This run uses the IHP SG13G2 PDK with a modified .lib file. The gates' delay, capacitance and power values were changed, so the results differ from those of the original IHP SG13G2. The other PDK files (.lef, .gds, wire RC) are unchanged.

[src/rtl/piece_drop_ctrl_pkg.sv]
// Shared types and constants for the falling-piece animation sequencer.
// Latency: n/a (declarations only).
// Backpressure: n/a (declarations only).
package drop_pkg;

    localparam int ROW_W = 3;
    localparam int COL_W = 3;
    localparam int CNT_W = 26;

    // Default tick reload values for a 50 MHz clock.
    localparam int unsigned TICK_SLOW_DEF = 32'd49999999;  // 1 s hold at the top row
    localparam int unsigned TICK_FAST_DEF = 32'd6249999;   // 1/8 s per row while falling

    typedef enum logic [1:0] {
        ST_IDLE = 2'd0,
        ST_HOLD = 2'd1,
        ST_FALL = 2'd2,
        ST_LAND = 2'd3
    } state_t;

endpackage

[src/rtl/piece_drop_ctrl_tick_counter.sv]
// Loadable 26-bit down-counter; zero flags a phase tick and the count parks at 0.
// Latency: load takes effect on the next edge; zero is decoded from the register.
// Backpressure: none; load has priority over the decrement.
//
// Ports: clk, clear_b (sync active-low), load, load_val -> zero.
module tick_counter
    import drop_pkg::*;
(
    input  logic             clk,
    input  logic             clear_b,
    input  logic             load,
    input  logic [CNT_W-1:0] load_val,
    output logic             zero
);

    logic [CNT_W-1:0] cnt_q;
    logic [CNT_W-1:0] cnt_d;

    assign zero = (cnt_q == '0);

    always_comb begin
        cnt_d = cnt_q;
        if (load) begin
            cnt_d = load_val;
        end else if (!zero) begin
            cnt_d = cnt_q - CNT_W'(1);
        end
    end

    always_ff @(posedge clk) begin
        if (!clear_b) begin
            cnt_q <= '0;
        end else begin
            cnt_q <= cnt_d;
        end
    end

endmodule

[src/rtl/piece_drop_ctrl.sv]
// Connect-4 falling-piece sequencer: validate a drop, hold at the top, step down per tick, pulse land.
// Latency: reject/busy one edge after an accepted/refused start; hold = TICK_SLOW+1 cycles, each row = TICK_FAST+1.
// Backpressure: start is only sampled in IDLE; requests while busy are dropped, the caller watches busy.
//
// Ports: clk, clear_b (sync active-low); start/col/player from the game FSM; col_occ from board memory
//        (for cur_col while busy, for col while idle). Outputs busy, cur_row, cur_col, cur_player, land, reject
//        are all registered or decoded from the state register.
module piece_drop_ctrl
    import drop_pkg::*;
#(
    parameter int          ROWS      = 6,
    parameter int          COLS      = 7,
    parameter int unsigned TICK_SLOW = TICK_SLOW_DEF,
    parameter int unsigned TICK_FAST = TICK_FAST_DEF
) (
    input  logic             clk,
    input  logic             clear_b,
    input  logic             start,
    input  logic [COL_W-1:0] col,
    input  logic             player,
    input  logic [ROWS-1:0]  col_occ,
    output logic             busy,
    output logic [ROW_W-1:0] cur_row,
    output logic [COL_W-1:0] cur_col,
    output logic             cur_player,
    output logic             land,
    output logic             reject
);

    localparam int               LAST_ROW_I = ROWS - 1;
    localparam logic [ROW_W:0]   LAST_ROW   = LAST_ROW_I[ROW_W:0];
    localparam logic [COL_W:0]   COLS_L     = COLS[COL_W:0];
    localparam logic [CNT_W-1:0] SLOW_L     = TICK_SLOW[CNT_W-1:0];
    localparam logic [CNT_W-1:0] FAST_L     = TICK_FAST[CNT_W-1:0];

    state_t             state_q,  state_d;
    logic [ROW_W-1:0]   row_q,    row_d;
    logic [COL_W-1:0]   col_q,    col_d;
    logic               player_q, player_d;
    logic               reject_q, reject_d;

    logic               tick;
    logic               cnt_load;
    logic [CNT_W-1:0]   cnt_load_val;

    // One bit wider than the row so the bottom row does not wrap back to 0.
    logic [ROW_W:0]     next_row;
    logic               below_blocked;
    logic               col_bad;

    assign next_row = {1'b0, row_q} + (ROW_W + 1)'(1);
    // Short-circuit keeps the out-of-range col_occ index at the bottom row from mattering.
    assign below_blocked = (next_row > LAST_ROW) || col_occ[next_row[ROW_W-1:0]];
    assign col_bad       = ({1'b0, col} >= COLS_L);

    tick_counter u_tick (
        .clk      (clk),
        .clear_b  (clear_b),
        .load     (cnt_load),
        .load_val (cnt_load_val),
        .zero     (tick)
    );

    always_comb begin
        state_d      = state_q;
        row_d        = row_q;
        col_d        = col_q;
        player_d     = player_q;
        reject_d     = 1'b0;
        cnt_load     = 1'b0;
        cnt_load_val = FAST_L;

        unique case (state_q)
            ST_IDLE: begin
                if (start) begin
                    if (col_bad || col_occ[0]) begin
                        reject_d = 1'b1;
                    end else begin
                        col_d        = col;
                        player_d     = player;
                        row_d        = '0;
                        cnt_load     = 1'b1;
                        cnt_load_val = SLOW_L;
                        state_d      = ST_HOLD;
                    end
                end
            end
            ST_HOLD: begin
                if (tick) begin
                    cnt_load = 1'b1;
                    state_d  = ST_FALL;
                end
            end
            ST_FALL: begin
                if (tick) begin
                    if (below_blocked) begin
                        // Counter is already parked at 0; no reload needed for LAND.
                        state_d = ST_LAND;
                    end else begin
                        row_d    = next_row[ROW_W-1:0];
                        cnt_load = 1'b1;
                    end
                end
            end
            ST_LAND: begin
                state_d = ST_IDLE;
            end
            default: begin
                state_d = ST_IDLE;
            end
        endcase
    end

    always_ff @(posedge clk) begin
        if (!clear_b) begin
            state_q  <= ST_IDLE;
            row_q    <= '0;
            col_q    <= '0;
            player_q <= 1'b0;
            reject_q <= 1'b0;
        end else begin
            state_q  <= state_d;
            row_q    <= row_d;
            col_q    <= col_d;
            player_q <= player_d;
            reject_q <= reject_d;
        end
    end

    assign busy       = (state_q != ST_IDLE);
    assign land       = (state_q == ST_LAND);
    assign reject     = reject_q;
    assign cur_row    = row_q;
    assign cur_col    = col_q;
    assign cur_player = player_q;

endmodule
[config.mk]
export PLATFORM = ihp-sg13g2
export DESIGN_NAME = piece_drop_ctrl
export DESIGN_NICKNAME = d
export VERILOG_FILES = /design/src/rtl/piece_drop_ctrl_pkg.sv /design/src/rtl/piece_drop_ctrl_tick_counter.sv /design/src/rtl/piece_drop_ctrl.sv
export SDC_FILE = /design/constraint.sdc
export NUM_CORES = 1
export LEC_CHECK = 0
export ABC_AREA = 1
export BUFFER_PORTS_ARGS = -buffer_cell sg13g2_buf_2
export CORE_MARGIN = 20
export CORE_UTILIZATION = 58
export DETAILED_ROUTE_END_ITERATION = 6
export LIB_FILES = /design/modified/sg13g2_stdcell_typ_1p20V_25C.lib
export PLACE_DENSITY = 0.82
export SLEW_MARGIN = 40
export SYNTH_ARGS = -nofsm -noshare
export SYNTH_HDL_FRONTEND = slang
export SYNTH_SLANG_ARGS = --single-unit
[constraint.sdc]
create_clock -name clk -period 3.1 [get_ports clk]
set_input_delay 0.155 -clock clk [delete_from_list [all_inputs] [get_ports clk]]
set_output_delay 0.155 -clock clk [all_outputs]
set_load 0.01 [all_outputs]
[ihp-sg13g2_excerpts/config.mk]
# From ihp-sg13g2/config.mk (excerpt)
# The design's config.mk overrides what is set with ?=.
export DONT_USE_CELLS += \
sg13g2_lgcp_1 \
sg13g2_sighold \
sg13g2_slgcp_1 \
sg13g2_dfrbp_2
export MIN_ROUTING_LAYER    ?= Metal2
export MAX_ROUTING_LAYER    ?= Metal5
[ihp-sg13g2_excerpts/tech.lef]
# From ihp-sg13g2/lef/sg13g2_tech.lef (excerpt)
LAYER Metal1
  TYPE ROUTING ;
  DIRECTION HORIZONTAL ;
  PITCH 0.42 ;
  WIDTH 0.16 ;
END Metal1
LAYER Metal2
  TYPE ROUTING ;
  DIRECTION VERTICAL ;
  PITCH 0.48 ;
  WIDTH 0.20 ;
END Metal2
LAYER Metal3
  TYPE ROUTING ;
  DIRECTION HORIZONTAL ;
  PITCH 0.42 ;
  WIDTH 0.20 ;
END Metal3
LAYER Metal4
  TYPE ROUTING ;
  DIRECTION VERTICAL ;
  PITCH 0.48 ;
  WIDTH 0.20 ;
END Metal4
LAYER Metal5
  TYPE ROUTING ;
  DIRECTION HORIZONTAL ;
  PITCH 0.42 ;
  WIDTH 0.20 ;
END Metal5
# From ihp-sg13g2/lef/sg13g2_stdcell.lef (excerpt)
SITE CoreSite
  CLASS CORE ;
  SIZE 0.48 BY 3.78 ;
END CoreSite
[ihp-sg13g2_excerpts/setRC.tcl]
# From ihp-sg13g2/setRC.tcl (excerpt)
# Resistance in kohm and capacitance in pF, per um of wire. Final timing uses extracted values instead.
set_layer_rc -layer Metal2 -resistance 2.53519E-03 -capacitance 1.69121E-04
set_layer_rc -layer Metal3 -resistance 1.54329E-03 -capacitance 1.82832E-04
set_layer_rc -layer Metal4 -resistance 6.31424E-04 -capacitance 1.66454E-04
set_layer_rc -layer Metal5 -resistance 6.84051E-04 -capacitance 8.57431E-05
set_wire_rc -signal -resistance 2.07259E-03 -capacitance 1.73072E-04
set_wire_rc -clock -resistance 2.48603E-03 -capacitance 1.44812E-04
[ihp-sg13g2_excerpts/modified/cells.lib]
/* Modified .lib (not the original IHP SG13G2 values) */
/* An excerpt, not the whole library; the values are the modified ones that the flow read. Cells:
   for some kinds of gate, the type with the most total area after synthesis. It also covers part of
   the worst setup path after layout. Delay tables are given for some arcs of that path, cut to the
   rows and columns near its slews and loads. The other tables are samples, cut to their first index
   points. Other cells, attributes and tables are omitted. */
/* /design/modified/sg13g2_stdcell_typ_1p20V_25C.lib (modified) */
library (sg13g2_stdcell_typ_1p20V_25C) {
  delay_model : table_lookup;
  capacitive_load_unit (1,pf);
  leakage_power_unit : "1pW";
  time_unit : "1ns";
  voltage_unit : "1V";
  input_threshold_pct_fall : 50;
  input_threshold_pct_rise : 50;
  nom_voltage : 1.2;
  output_threshold_pct_fall : 50;
  output_threshold_pct_rise : 50;
  slew_lower_threshold_pct_fall : 20;
  slew_lower_threshold_pct_rise : 20;
  slew_upper_threshold_pct_fall : 80;
  slew_upper_threshold_pct_rise : 80;
  power_lut_template (POWER_7x7ds1) {
    variable_1 : input_transition_time;
    variable_2 : total_output_net_capacitance;
  }
  lu_table_template (TIMING_DELAY_7x7ds1) {
    variable_1 : input_net_transition;
    variable_2 : total_output_net_capacitance;
  }
  power_lut_template (passive_POWER_7x1ds1) {
    variable_1 : input_transition_time;
  }
  cell (sg13g2_a21oi_1) {
    area : 9.072;
    cell_leakage_power : 60.6728;
    pin (Y) {
      direction : "output";
      function : "!((A1*A2)+B1)";
      max_capacitance : 0.3;
      timing () {
        related_pin : "A1";
        timing_sense : negative_unate;
        timing_type : combinational;
        cell_rise (TIMING_DELAY_7x7ds1) {
          index_1 ("0.0186, 0.0966");
          index_2 ("0.001, 0.0234");
          values ( \
            "0.0576995, 0.219805", \
            "0.0893568, 0.259729" \
          );
        }
      }
    }
    pin (A1) {
      direction : "input";
      capacitance : 0.00277281;
      rise_capacitance : 0.00274705;
      fall_capacitance : 0.00279857;
    }
    pin (A2) {
      direction : "input";
      capacitance : 0.00280553;
      rise_capacitance : 0.00284815;
      fall_capacitance : 0.00276291;
    }
    pin (B1) {
      direction : "input";
      capacitance : 0.00264803;
      rise_capacitance : 0.0027129;
      fall_capacitance : 0.00258317;
    }
  }
  cell (sg13g2_and2_1) {
    area : 9.072;
    cell_leakage_power : 59.1723;
    pin (X) {
      direction : "output";
      function : "(A*B)";
      max_capacitance : 0.3;
      timing () {
        related_pin : "A";
        timing_sense : positive_unate;
        timing_type : combinational;
        cell_rise (TIMING_DELAY_7x7ds1) {
          index_1 ("0.0186, 0.0966");
          index_2 ("0.001, 0.0234, 0.039");
          values ( \
            "0.0961314, 0.195869, 0.259238", \
            "0.142806, 0.243955, 0.307214" \
          );
        }
      }
    }
    pin (A) {
      direction : "input";
      capacitance : 0.00239001;
      rise_capacitance : 0.00239171;
      fall_capacitance : 0.0023883;
    }
    pin (B) {
      direction : "input";
      capacitance : 0.00238395;
      rise_capacitance : 0.00243413;
      fall_capacitance : 0.00233378;
    }
  }
  cell (sg13g2_buf_1) {
    area : 7.2576;
    cell_leakage_power : 91.5631;
    pin (X) {
      direction : "output";
      function : "A";
      max_capacitance : 0.3;
      timing () {
        related_pin : "A";
        timing_sense : positive_unate;
        timing_type : combinational;
        cell_rise (TIMING_DELAY_7x7ds1) {
          index_1 ("0.0966, 0.174, 0.3294");
          index_2 ("0.001, 0.0234, 0.039");
          values ( \
            "0.135248, 0.243242, 0.314386", \
            "0.169174, 0.27837, 0.349379", \
            "0.21664, 0.330408, 0.401283" \
          );
        }
      }
    }
    pin (A) {
      direction : "input";
      capacitance : 0.00208232;
      rise_capacitance : 0.00210931;
      fall_capacitance : 0.00205533;
    }
  }
  cell (sg13g2_dfrbpq_1) {
    area : 48.9888;
    cell_leakage_power : 413.518;
    pin (Q) {
      direction : "output";
      function : "IQ";
      max_capacitance : 0.3;
      timing () {
        related_pin : "CLK";
        timing_sense : non_unate;
        timing_type : rising_edge;
        cell_fall (TIMING_DELAY_7x7ds1) {
          index_1 ("0.0186, 0.0966");
          index_2 ("0.001, 0.0234");
          values ( \
            "0.280799, 0.380595", \
            "0.349247, 0.449272" \
          );
        }
      }
    }
    pin (CLK) {
      direction : "input";
      capacitance : 0.0026035;
      rise_capacitance : 0.00279119;
      fall_capacitance : 0.00238453;
      internal_power () {
        rise_power (passive_POWER_7x1ds1) {
          index_1 ("0.0186, 0.0966, 0.174");
          values ( \
            "0.0111573, 0.0107671, 0.0107938" \
          );
        }
      }
    }
    pin (D) {
      direction : "input";
      capacitance : 0.00133444;
      rise_capacitance : 0.00132496;
      fall_capacitance : 0.00134394;
    }
    pin (RESET_B) {
      direction : "input";
      capacitance : 0.00478146;
      rise_capacitance : 0.00479079;
      fall_capacitance : 0.00477368;
    }
    ff (IQ,IQN) {
      clear : "RESET_B'";
      clocked_on : "CLK";
      next_state : "D";
    }
  }
  cell (sg13g2_inv_1) {
    area : 5.4432;
    cell_leakage_power : 38.432;
    pin (Y) {
      direction : "output";
      function : "!(A)";
      max_capacitance : 0.3;
      internal_power () {
        related_pin : "A";
        rise_power (POWER_7x7ds1) {
          index_1 ("0.0186, 0.0966");
          index_2 ("0.001, 0.0234");
          values ( \
            "0.00106286, 0.00136677", \
            "0.00106254, 0.0011976" \
          );
        }
      }
    }
    pin (A) {
      direction : "input";
      capacitance : 0.00249468;
      rise_capacitance : 0.0025397;
      fall_capacitance : 0.00244967;
    }
  }
  cell (sg13g2_inv_4) {
    area : 10.8864;
    pin (Y) {
      direction : "output";
      function : "!(A)";
      max_capacitance : 1.2;
      timing () {
        related_pin : "A";
        timing_sense : negative_unate;
        timing_type : combinational;
        cell_fall (TIMING_DELAY_7x7ds1) {
          index_1 ("0.0966, 0.174, 0.3294");
          index_2 ("0.001, 0.0936, 0.156");
          values ( \
            "0.0530873, 0.195344, 0.25824", \
            "0.0662903, 0.251701, 0.325969", \
            "0.082759, 0.336075, 0.431726" \
          );
        }
      }
    }
    pin (A) {
      direction : "input";
      capacitance : 0.00976236;
      rise_capacitance : 0.0099374;
      fall_capacitance : 0.00958723;
    }
  }
  cell (sg13g2_nand2_1) {
    area : 7.2576;
    cell_leakage_power : 67.4338;
    pin (Y) {
      direction : "output";
      function : "!(A*B)";
      max_capacitance : 0.3;
    }
    pin (A) {
      direction : "input";
      capacitance : 0.00204901;
      rise_capacitance : 0.00207862;
      fall_capacitance : 0.0020194;
    }
    pin (B) {
      direction : "input";
      capacitance : 0.00211447;
      rise_capacitance : 0.00219818;
      fall_capacitance : 0.00203074;
    }
  }
  cell (sg13g2_nand2_2) {
    area : 10.8864;
    pin (Y) {
      direction : "output";
      function : "!(A*B)";
      max_capacitance : 0.6;
      timing () {
        related_pin : "A";
        timing_sense : negative_unate;
        timing_type : combinational;
        cell_fall (TIMING_DELAY_7x7ds1) {
          index_1 ("0.0186, 0.0966, 0.174, 0.3294");
          index_2 ("0.001, 0.0468, 0.078");
          values ( \
            "0.0455248, 0.210719, 0.319775", \
            "0.0798093, 0.278611, 0.388993", \
            "0.0991534, 0.337583, 0.454736", \
            "0.12519, 0.430364, 0.567317" \
          );
        }
      }
    }
    pin (A) {
      direction : "input";
      capacitance : 0.00397005;
      rise_capacitance : 0.0040358;
      fall_capacitance : 0.00390431;
    }
    pin (B) {
      direction : "input";
      capacitance : 0.00405632;
      rise_capacitance : 0.00422614;
      fall_capacitance : 0.0038865;
    }
  }
  cell (sg13g2_nor2_1) {
    area : 7.2576;
    cell_leakage_power : 36.4863;
    pin (Y) {
      direction : "output";
      function : "!(A+B)";
      max_capacitance : 0.3;
      internal_power () {
        related_pin : "B";
        rise_power (POWER_7x7ds1) {
          index_1 ("0.0186, 0.0966");
          index_2 ("0.001, 0.0234");
          values ( \
            "0.00150292, 0.00178403", \
            "0.00144679, 0.0016136" \
          );
        }
      }
    }
    pin (A) {
      direction : "input";
      capacitance : 0.00243254;
      rise_capacitance : 0.00240974;
      fall_capacitance : 0.00245534;
    }
    pin (B) {
      direction : "input";
      capacitance : 0.00233525;
      rise_capacitance : 0.00239422;
      fall_capacitance : 0.00227627;
    }
  }
  cell (sg13g2_nor2_2) {
    area : 10.8864;
    pin (Y) {
      direction : "output";
      function : "!(A+B)";
      max_capacitance : 0.3;
      timing () {
        related_pin : "A";
        timing_sense : negative_unate;
        timing_type : combinational;
        cell_rise (TIMING_DELAY_7x7ds1) {
          index_1 ("0.0186, 0.0966");
          index_2 ("0.001, 0.0234");
          values ( \
            "0.0405764, 0.109389", \
            "0.0646099, 0.141005" \
          );
        }
      }
    }
    pin (A) {
      direction : "input";
      capacitance : 0.00464266;
      rise_capacitance : 0.00460608;
      fall_capacitance : 0.00467923;
    }
    pin (B) {
      direction : "input";
      capacitance : 0.00448346;
      rise_capacitance : 0.0046009;
      fall_capacitance : 0.00436601;
    }
  }
  cell (sg13g2_tiehi) {
    area : 7.2576;
    cell_leakage_power : 26.7104;
    pin (L_HI) {
      direction : "output";
      function : "1";
    }
  }
  cell (sg13g2_xnor2_1) {
    area : 14.5152;
    cell_leakage_power : 148.023;
    pin (Y) {
      direction : "output";
      function : "!(A^B)";
      max_capacitance : 0.3;
      timing () {
        related_pin : "A";
        timing_sense : non_unate;
        timing_type : combinational;
        cell_rise (TIMING_DELAY_7x7ds1) {
          index_1 ("0.0186, 0.0966");
          index_2 ("0.001, 0.0234");
          values ( \
            "0.0761545, 0.260981", \
            "0.114713, 0.306016" \
          );
        }
      }
    }
    pin (A) {
      direction : "input";
      capacitance : 0.00517205;
      rise_capacitance : 0.00520258;
      fall_capacitance : 0.00514151;
    }
    pin (B) {
      direction : "input";
      capacitance : 0.00468125;
      rise_capacitance : 0.00470084;
      fall_capacitance : 0.00466165;
    }
  }
}
The following results are with the modified .lib, not the original.
# Word level (Yosys, flattened, before mapping)
# Cells that the tools add are included.
word_totals:
  register_bits: 36
  output_inout_bits: 10
  wordCells: 57
op_classes:
  addsub: 2
  magnitude_cmp: 3
  eq_ne: 10
  n_mux: 25
  bitwise_logic: 1
  reduce_logical: 10
op_table:
  columns: ["cell", "n"]
  rows:
  - ["26-bit two-way mux", 5]
  - ["26-bit zero test", 1]
  - ["26-bit by 1-bit subtractor with 26-bit output (second input constant)", 1]
  - ["3-bit two-way mux", 4]
  - ["2-bit two-way mux", 5]
  - ["2-bit != test (second input constant)", 5]
  - ["5-bit AND reduction", 2]
  - ["2-bit one-hot mux with 4 select lines", 1]
  - ["1-bit two-way mux", 7]
  - ["3-bit one-hot mux with 2 select lines", 1]
  - ["3-bit AND reduction", 2]
  - ["3-bit by 1-bit adder with 4-bit output (second input constant)", 1]
  - ["2-bit == test (second input constant)", 2]
  - ["4-bit by 3-bit greater-than comparator with 1-bit output (second input constant)", 1]
  - ["3-bit by 4-bit less-than comparator with 1-bit output (second input constant)", 1]
  - ["2-bit by 1-bit != test with 1-bit output (second input constant)", 2]
  - ["2-bit nonzero test", 2]
  - ["1-bit binary-select mux with 3-bit select", 1]
  - ["3-bit >= comparator (second input constant)", 1]
  - ["1-bit one-hot mux with 3 select lines", 1]
  - ["2-bit by 1-bit == test with 1-bit output (second input constant)", 1]
  - ["2-bit zero test", 1]
  - ["1-bit logical OR", 2]
  - ["1-bit NOT", 1]

# Longest topological paths before layout
depth:
  ltp_word: 8
  ltp_mapped: 15

# Hierarchy
# A second synthesis with hierarchy kept.
hier_totals:
  hier_cells: 303
  area_unflattened_um2: 4029.7
modules_own_cells:
  columns: ["module", "n_inst", "cells_each", "area_per_inst_um2"]
  rows:
  - ["tick_counter", 1, 219, 2937.4]
  - ["piece_drop_ctrl", 1, 84, 1092.3]

# Worst setup path before layout
# Ideal clock, no wire load.
synth_timing:
  path_kind: "reg2reg"
  startpoint: "reg u_tick.cnt_q[0]"
  endpoint: "reg u_tick.cnt_q[22]"
  setup_time_ps: 235
  arrival_ps: 1959
  t_required_ps: 2865
  slack_ps: 906
  stages_incl_launch_ff: 13
  n_path_buf: 0
  synth_period_minus_slack_ps: 2194
  cell_sequence: "dfrbpq_1 -> nor2_2 -> nand2_2 -> nor4_2 -> nand2_2 -> nor4_2 -> nand2_2 -> nor4_2 -> nand2_2 -> nor3_2 -> inv_4 -> nor3_2 -> nor3_1"
synth_via:
  elab_chain_cells: 4
  word_cells_on_any_way: 8
  classes_between: "add/sub (1); eq/ne (1); mux (5); reduce/logical (1)"
synth_lines:
  columns: ["element", "line_no", "text"]
  rows:
  - ["from (decl)", "piece_drop_ctrl_tick_counter.sv:16", "logic [CNT_W-1:0] cnt_q;"]
  - ["from (signal assigned)", "piece_drop_ctrl_tick_counter.sv:34", "cnt_q <= cnt_d;"]
  - ["branches (longest 4 deep; another with 26-bit by 1-bit subtractor with 26-bit output)", null, null]
# Several ways; the timed one is not identified. The select of a mux whose other input is x is not followed.
# A chain may end at the register's enable or synchronous reset.

# Worst setup path in the final report
layout_timing:
  startpoint: "reg u_tick.cnt_q[0]"
  endpoint: "reg u_tick.cnt_q[14]"
# The elaborated chain is that of the path after synthesis.

# Use of the excerpt's cells after synthesis
synth_cell_usage:
  columns: ["lib_cell", "n", "total_area_um2"]
  rows:
  - ["dfrbpq_1", 36, 1763.6]
  - ["nor2_1", 59, 428.2]
  - ["inv_1", 31, 168.7]
  - ["xnor2_1", 7, 101.6]
  - ["a21oi_1", 9, 81.6]
  - ["nand2_1", 6, 43.5]
  - ["nand2_2", 4, 43.5]
  - ["buf_1", 5, 36.3]
  - ["and2_1", 3, 27.2]
  - ["inv_4", 1, 10.9]
  - ["nor2_2", 1, 10.9]
  - ["tiehi", 1, 7.3]
  - ["types not in the excerpt (11)", 83, 860.0]
  - ["total", 246, 3583.4]

# Cell delays on the worst setup path of the routed design
# Extracted parasitics: loads include the wires, and delays are computed at the effective capacitance, not at the whole load.
layout_launch:
  path_kind: "reg2reg"
  launch_clk_at_ns: 0.3828
layout_path_arcs:
  columns: ["lib_cell", "arc", "edges", "input_wire_delay_ns", "input_slew_ns", "fanout", "output_load_pF", "arc_delay_ns"]
  rows:
  - ["dfrbpq_1", "CLK -> Q", "rise -> fall", 0.0000, 0.0641, 2, 0.0102, 0.3617]
  - ["nor2_2", "A -> Y", "fall -> rise", 0.0001, 0.0725, 3, 0.0132, 0.0977]
  - ["nand2_2", "A -> Y", "rise -> fall", 0.0000, 0.0799, 4, 0.0145, 0.1288]
  - ["nor4_2", "D -> Y", "fall -> rise", 0.0002, 0.1021, 2, 0.0110, 0.1532]
  - ["nand2_2", "A -> Y", "rise -> fall", 0.0001, 0.1597, 3, 0.0146, 0.1644]
  - ["nor4_2", "D -> Y", "fall -> rise", 0.0001, 0.1234, 2, 0.0093, 0.1484]
  - ["nand2_2", "A -> Y", "rise -> fall", 0.0001, 0.1502, 3, 0.0135, 0.1548]
  - ["nor4_2", "D -> Y", "fall -> rise", 0.0001, 0.1155, 3, 0.0134, 0.1723]
  - ["nand2_2", "A -> Y", "rise -> fall", 0.0002, 0.2004, 6, 0.0236, 0.2264]
  - ["nor3_2", "C -> Y", "fall -> rise", 0.0003, 0.1792, 5, 0.0234, 0.2033]
  - ["inv_4", "A -> Y", "rise -> fall", 0.0001, 0.1966, 5, 0.0193, 0.1071]
  - ["nor3_2", "C -> Y", "fall -> rise", 0.0002, 0.0767, 5, 0.0176, 0.1445]
  - ["buf_1", "A -> X", "rise -> rise", 0.0001, 0.1506, 6, 0.0239, 0.2697]
  - ["nor3_1", "B -> Y", "rise -> fall", 0.0007, 0.1700, 1, 0.0023, 0.0778]
layout_path_end:
  arrival_ns: 2.7952
  t_required_ns: 3.2652
  slack_ns: 0.4700

The following results are with the modified .lib, not the original.
==> summary.md <==
## Status
* outcome: complete, no violations

## Power and ir drop
* Leakage: 65.7 nW
* power density cells: 336 mW/mm^2
* Design Power: 1.44 mW
* maximum ir drop on the vdd rail: 2120 uV

## Die
* starting density of the core: 0.606
* cell row count: 20
* count of inserted tapcells: 0
* core area: 0.00591 sq mm
* Die Area: 0.0141 sq mm
* IO Count: 23
* Die Height: 119 microns
* Horiz. Die Dim: 119 microns

## Worst setup path
* worst-path maximum fanout: 6
* CP max stage cell: dfrbpq_1
* element type at the critical path end: flop
* cell mode on critical path: nand2_2
* required time at the endpoint of the critical path: 3.27 ns
* Startpoint Class: flop
* Worst Path Arrival: 2.80 ns
* Critical Path Max Stage Delay: 0.36 ns
* slack of the worst reg-to-reg path: 0.47 ns
* critical path class: reg -> reg
* sequence of cells on the critical path: nor2_2, nand2_2, nor4_2, nand2_2, nor4_2, nand2_2, nor4_2, nand2_2, nor3_2, inv_4, nor3_2, buf_1, nor3_1

## Global route
* global-route usage over all layers: 0.0613
* number of global-route vias before repair: 1,707
* leftover overflow at the end of global routing: 0
* initial antenna violation count: 0
* largest net degree at the start of global routing: 9
* global-route wire length before repair: 9600 microns

## Clock network
* CTS hold repair buffers: 3
* Setup Buffers After CTS: 0
* Bufs on Longest Clock Path: 2
* clock sink count: 36
* total CTS buffers: 9
* CTS tree: built
* library cell used as clock root buffer: buf_4
* number of H-tree levels: 3
* clock slew at the register clock pins of the worst setup and hold paths: 0.06 ns
* clock latency on the worst-skew pair: 0.39 ns
* number of instances resized during post-cts repair: 0

## Job
* max-cap violations: 0

## Logic synthesis
* leading register cell type out of synthesis: dfrbpq_1
* Synth Warn #: 1
* Syn Area/Cell: 14.6 sq um
* Syn Std Cell Area: 0.00358 sq mm
* most used standard cells in the synthesized netlist: 59 x nor2_1, 39 x nor3_1, 36 x dfrbpq_1, 31 x inv_1, 16 x nor2b_1
* FF+latch count, synth: 36
* library cell with the highest instance count after synthesis: nor2_1
* top cell type by total area after synthesis: dfrbpq_1
* dominant cells by area after synthesis: dfrbpq_1 49%, nor2_1 12%, nor3_1 9.9%, inv_1 4.7%, nor2b_1 4.1%
* register area share after synthesis: 0.492
* share of Yosys cell area claimed by the top area cell type: 0.492
* number of instances in the synthesized netlist: 246
* number of distinct standard cells referenced by the synthesized netlist: 23

## STA
* Relative slew margins: 0.796
* Slew Viols, Final: 0
* actual slew at the worst max-slew pin: 0.511 ns
* highest achievable clock rate: 380 MHz
* final setup TNS: 0 ns
* unrepaired setup endpoints after global routing: false
* setup skew after layout: 0.0115 ns
* max-fanout violation count: 0
* fraction of the cycle the final worst path needs: 0.848
* post-layout min period: 2.63 ns
* count of final hold-check violations: 0
* Finish-stage setup viols: 0

## Routing
* Metal4 wire length: 144 microns
* post-detailed-route DRC marker count: 0
* average detailed-routed wire length per instance: 17.7 microns
* WL Metal2: 3180 microns
* routed length on Metal3: 2420 microns
* vias per cell: 5.16
* residual antenna-violating net count after detailed routing: 0
* DR vias: 1,676
* Detailed Route WL: 5740 microns
* Iter 0 DRT Violations: 46
* Pre-Repair DR Iteration Count: 4

## Placement
* cell area after placement: 0.00406 sq mm
* half-perimeter wire length after detailed placement: 4510 microns
* count of placed standard cells including taps: 307
* GPL Wtd Cong: 0.524
* number of buffer cells added on primary ports: 22

## Layout
* fin area: 0.00430 sq mm
* total inserted antenna cells: 0
* ratio of cells with drive above 1 in the final layout: 0.129
* non-filler cells, final: 325
* count of nets after finishing: 336
* area added between synthesis and finish: 19.9%

## Hold path
* HP Class: in -> reg

[critical path: cells and delay by family (launching register included)]
kind | cells | cell delay, ns
and+or+nand+nor | 11 | 1.66
DFF | 1 | 0.36
buffers and inverters | 2 | 0.38
[cell families (layout without fill, tap and decap cells)]
| group | Yosys count | in the layout | share of synthesized area |
|---|---|---|---|
| and+or+nand+nor | 148 | 148 | 0.365 |
| other | 1 | 36 | 0.00203 |
| xor gates and xnor gates | 13 | 13 | 0.0527 |
| AOI/OAI and AO/OA | 10 | 10 | 0.0258 |
| DFF | 36 | 36 | 0.492 |
| buffers and inverters | 38 | 82 | 0.0628 |
[area by class of cell]
type	instances	area [sq um]
Sequential cell	36	1760
Clock inverter	4	21.8
Clock buffer	9	131
Inverter	32	180
Timing Repair Buffer	37	354
Tie cell	36	261
Fill cell	291	1620
Multi-Input combinational cell	171	1590
[where the power goes]
part           switching [mW]  total [mW]  internal [mW]
clock network           0.103       0.188         0.0849
logic                   0.229       0.379          0.150
registers              0.0534       0.875          0.821
[flip-flops by register name (all words and copies together) (netlist names)]
name          cells
u_tick.cnt_q     26
cur_col           3
cur_row           3
state_q           2
cur_player        1
reject            1
[path summary, 6_finish.rpt]
| check | start | endpoint | cells after the start |
|---|---|---|---|
| setup / recovery | u_tick.cnt_q[0]$_SDFFE_PN0P_ | u_tick.cnt_q[14]$_SDFFE_PN0P_ | 13 |
| hold / removal | col[1] | cur_col[1]$_SDFFE_PN0P_ | 3 |
| setup reg to reg | u_tick.cnt_q[0]$_SDFFE_PN0P_ | u_tick.cnt_q[14]$_SDFFE_PN0P_ | 13 |
| hold reg to reg | cur_player$_SDFFE_PN0P_ | cur_player$_SDFFE_PN0P_ | 2 |
[cells in the final DEF, fill, tap and decap left out, drive strengths merged]
cell type,netlist,layout
nor2,60,60
nor3,41,41
buf,6,41
dfrbpq,36,36
tiehi,1,36
inv,32,36
nor2b,16,16
nor4,13,13
nand2,10,10
a21oi,9,9
xnor2,7,7
xor2,6,6
dlygate4sd3,0,5
nand3,3,3
and2,3,3
a22oi,1,1
nand4,1,1
nand2b,1,1
[per-stage QoR]
step / worst slack, ns / utilization / hold WS [ns]
after floorplan: 0.906 / - / 0.277
after global placement: 0.646 / 0.687 / 0.402
after detailed placement: 0.484 / 0.687 / 0.403
after CTS: 0.450 / 0.721 / 0.00816
after global routing: 0.228 / 0.727 / 0.00465
final: 0.470 / 0.727 / 0.0285
[per-layer routing]
layer   part of all wire  track usage  vias to the layer above
Metal1                 -            -                      944
Metal2              0.55        0.158                      700
Metal3              0.42       0.0954                       32
Metal4             0.025            0                        0
Metal5                 0            0                        -
(Power assumes the default switching activity.)
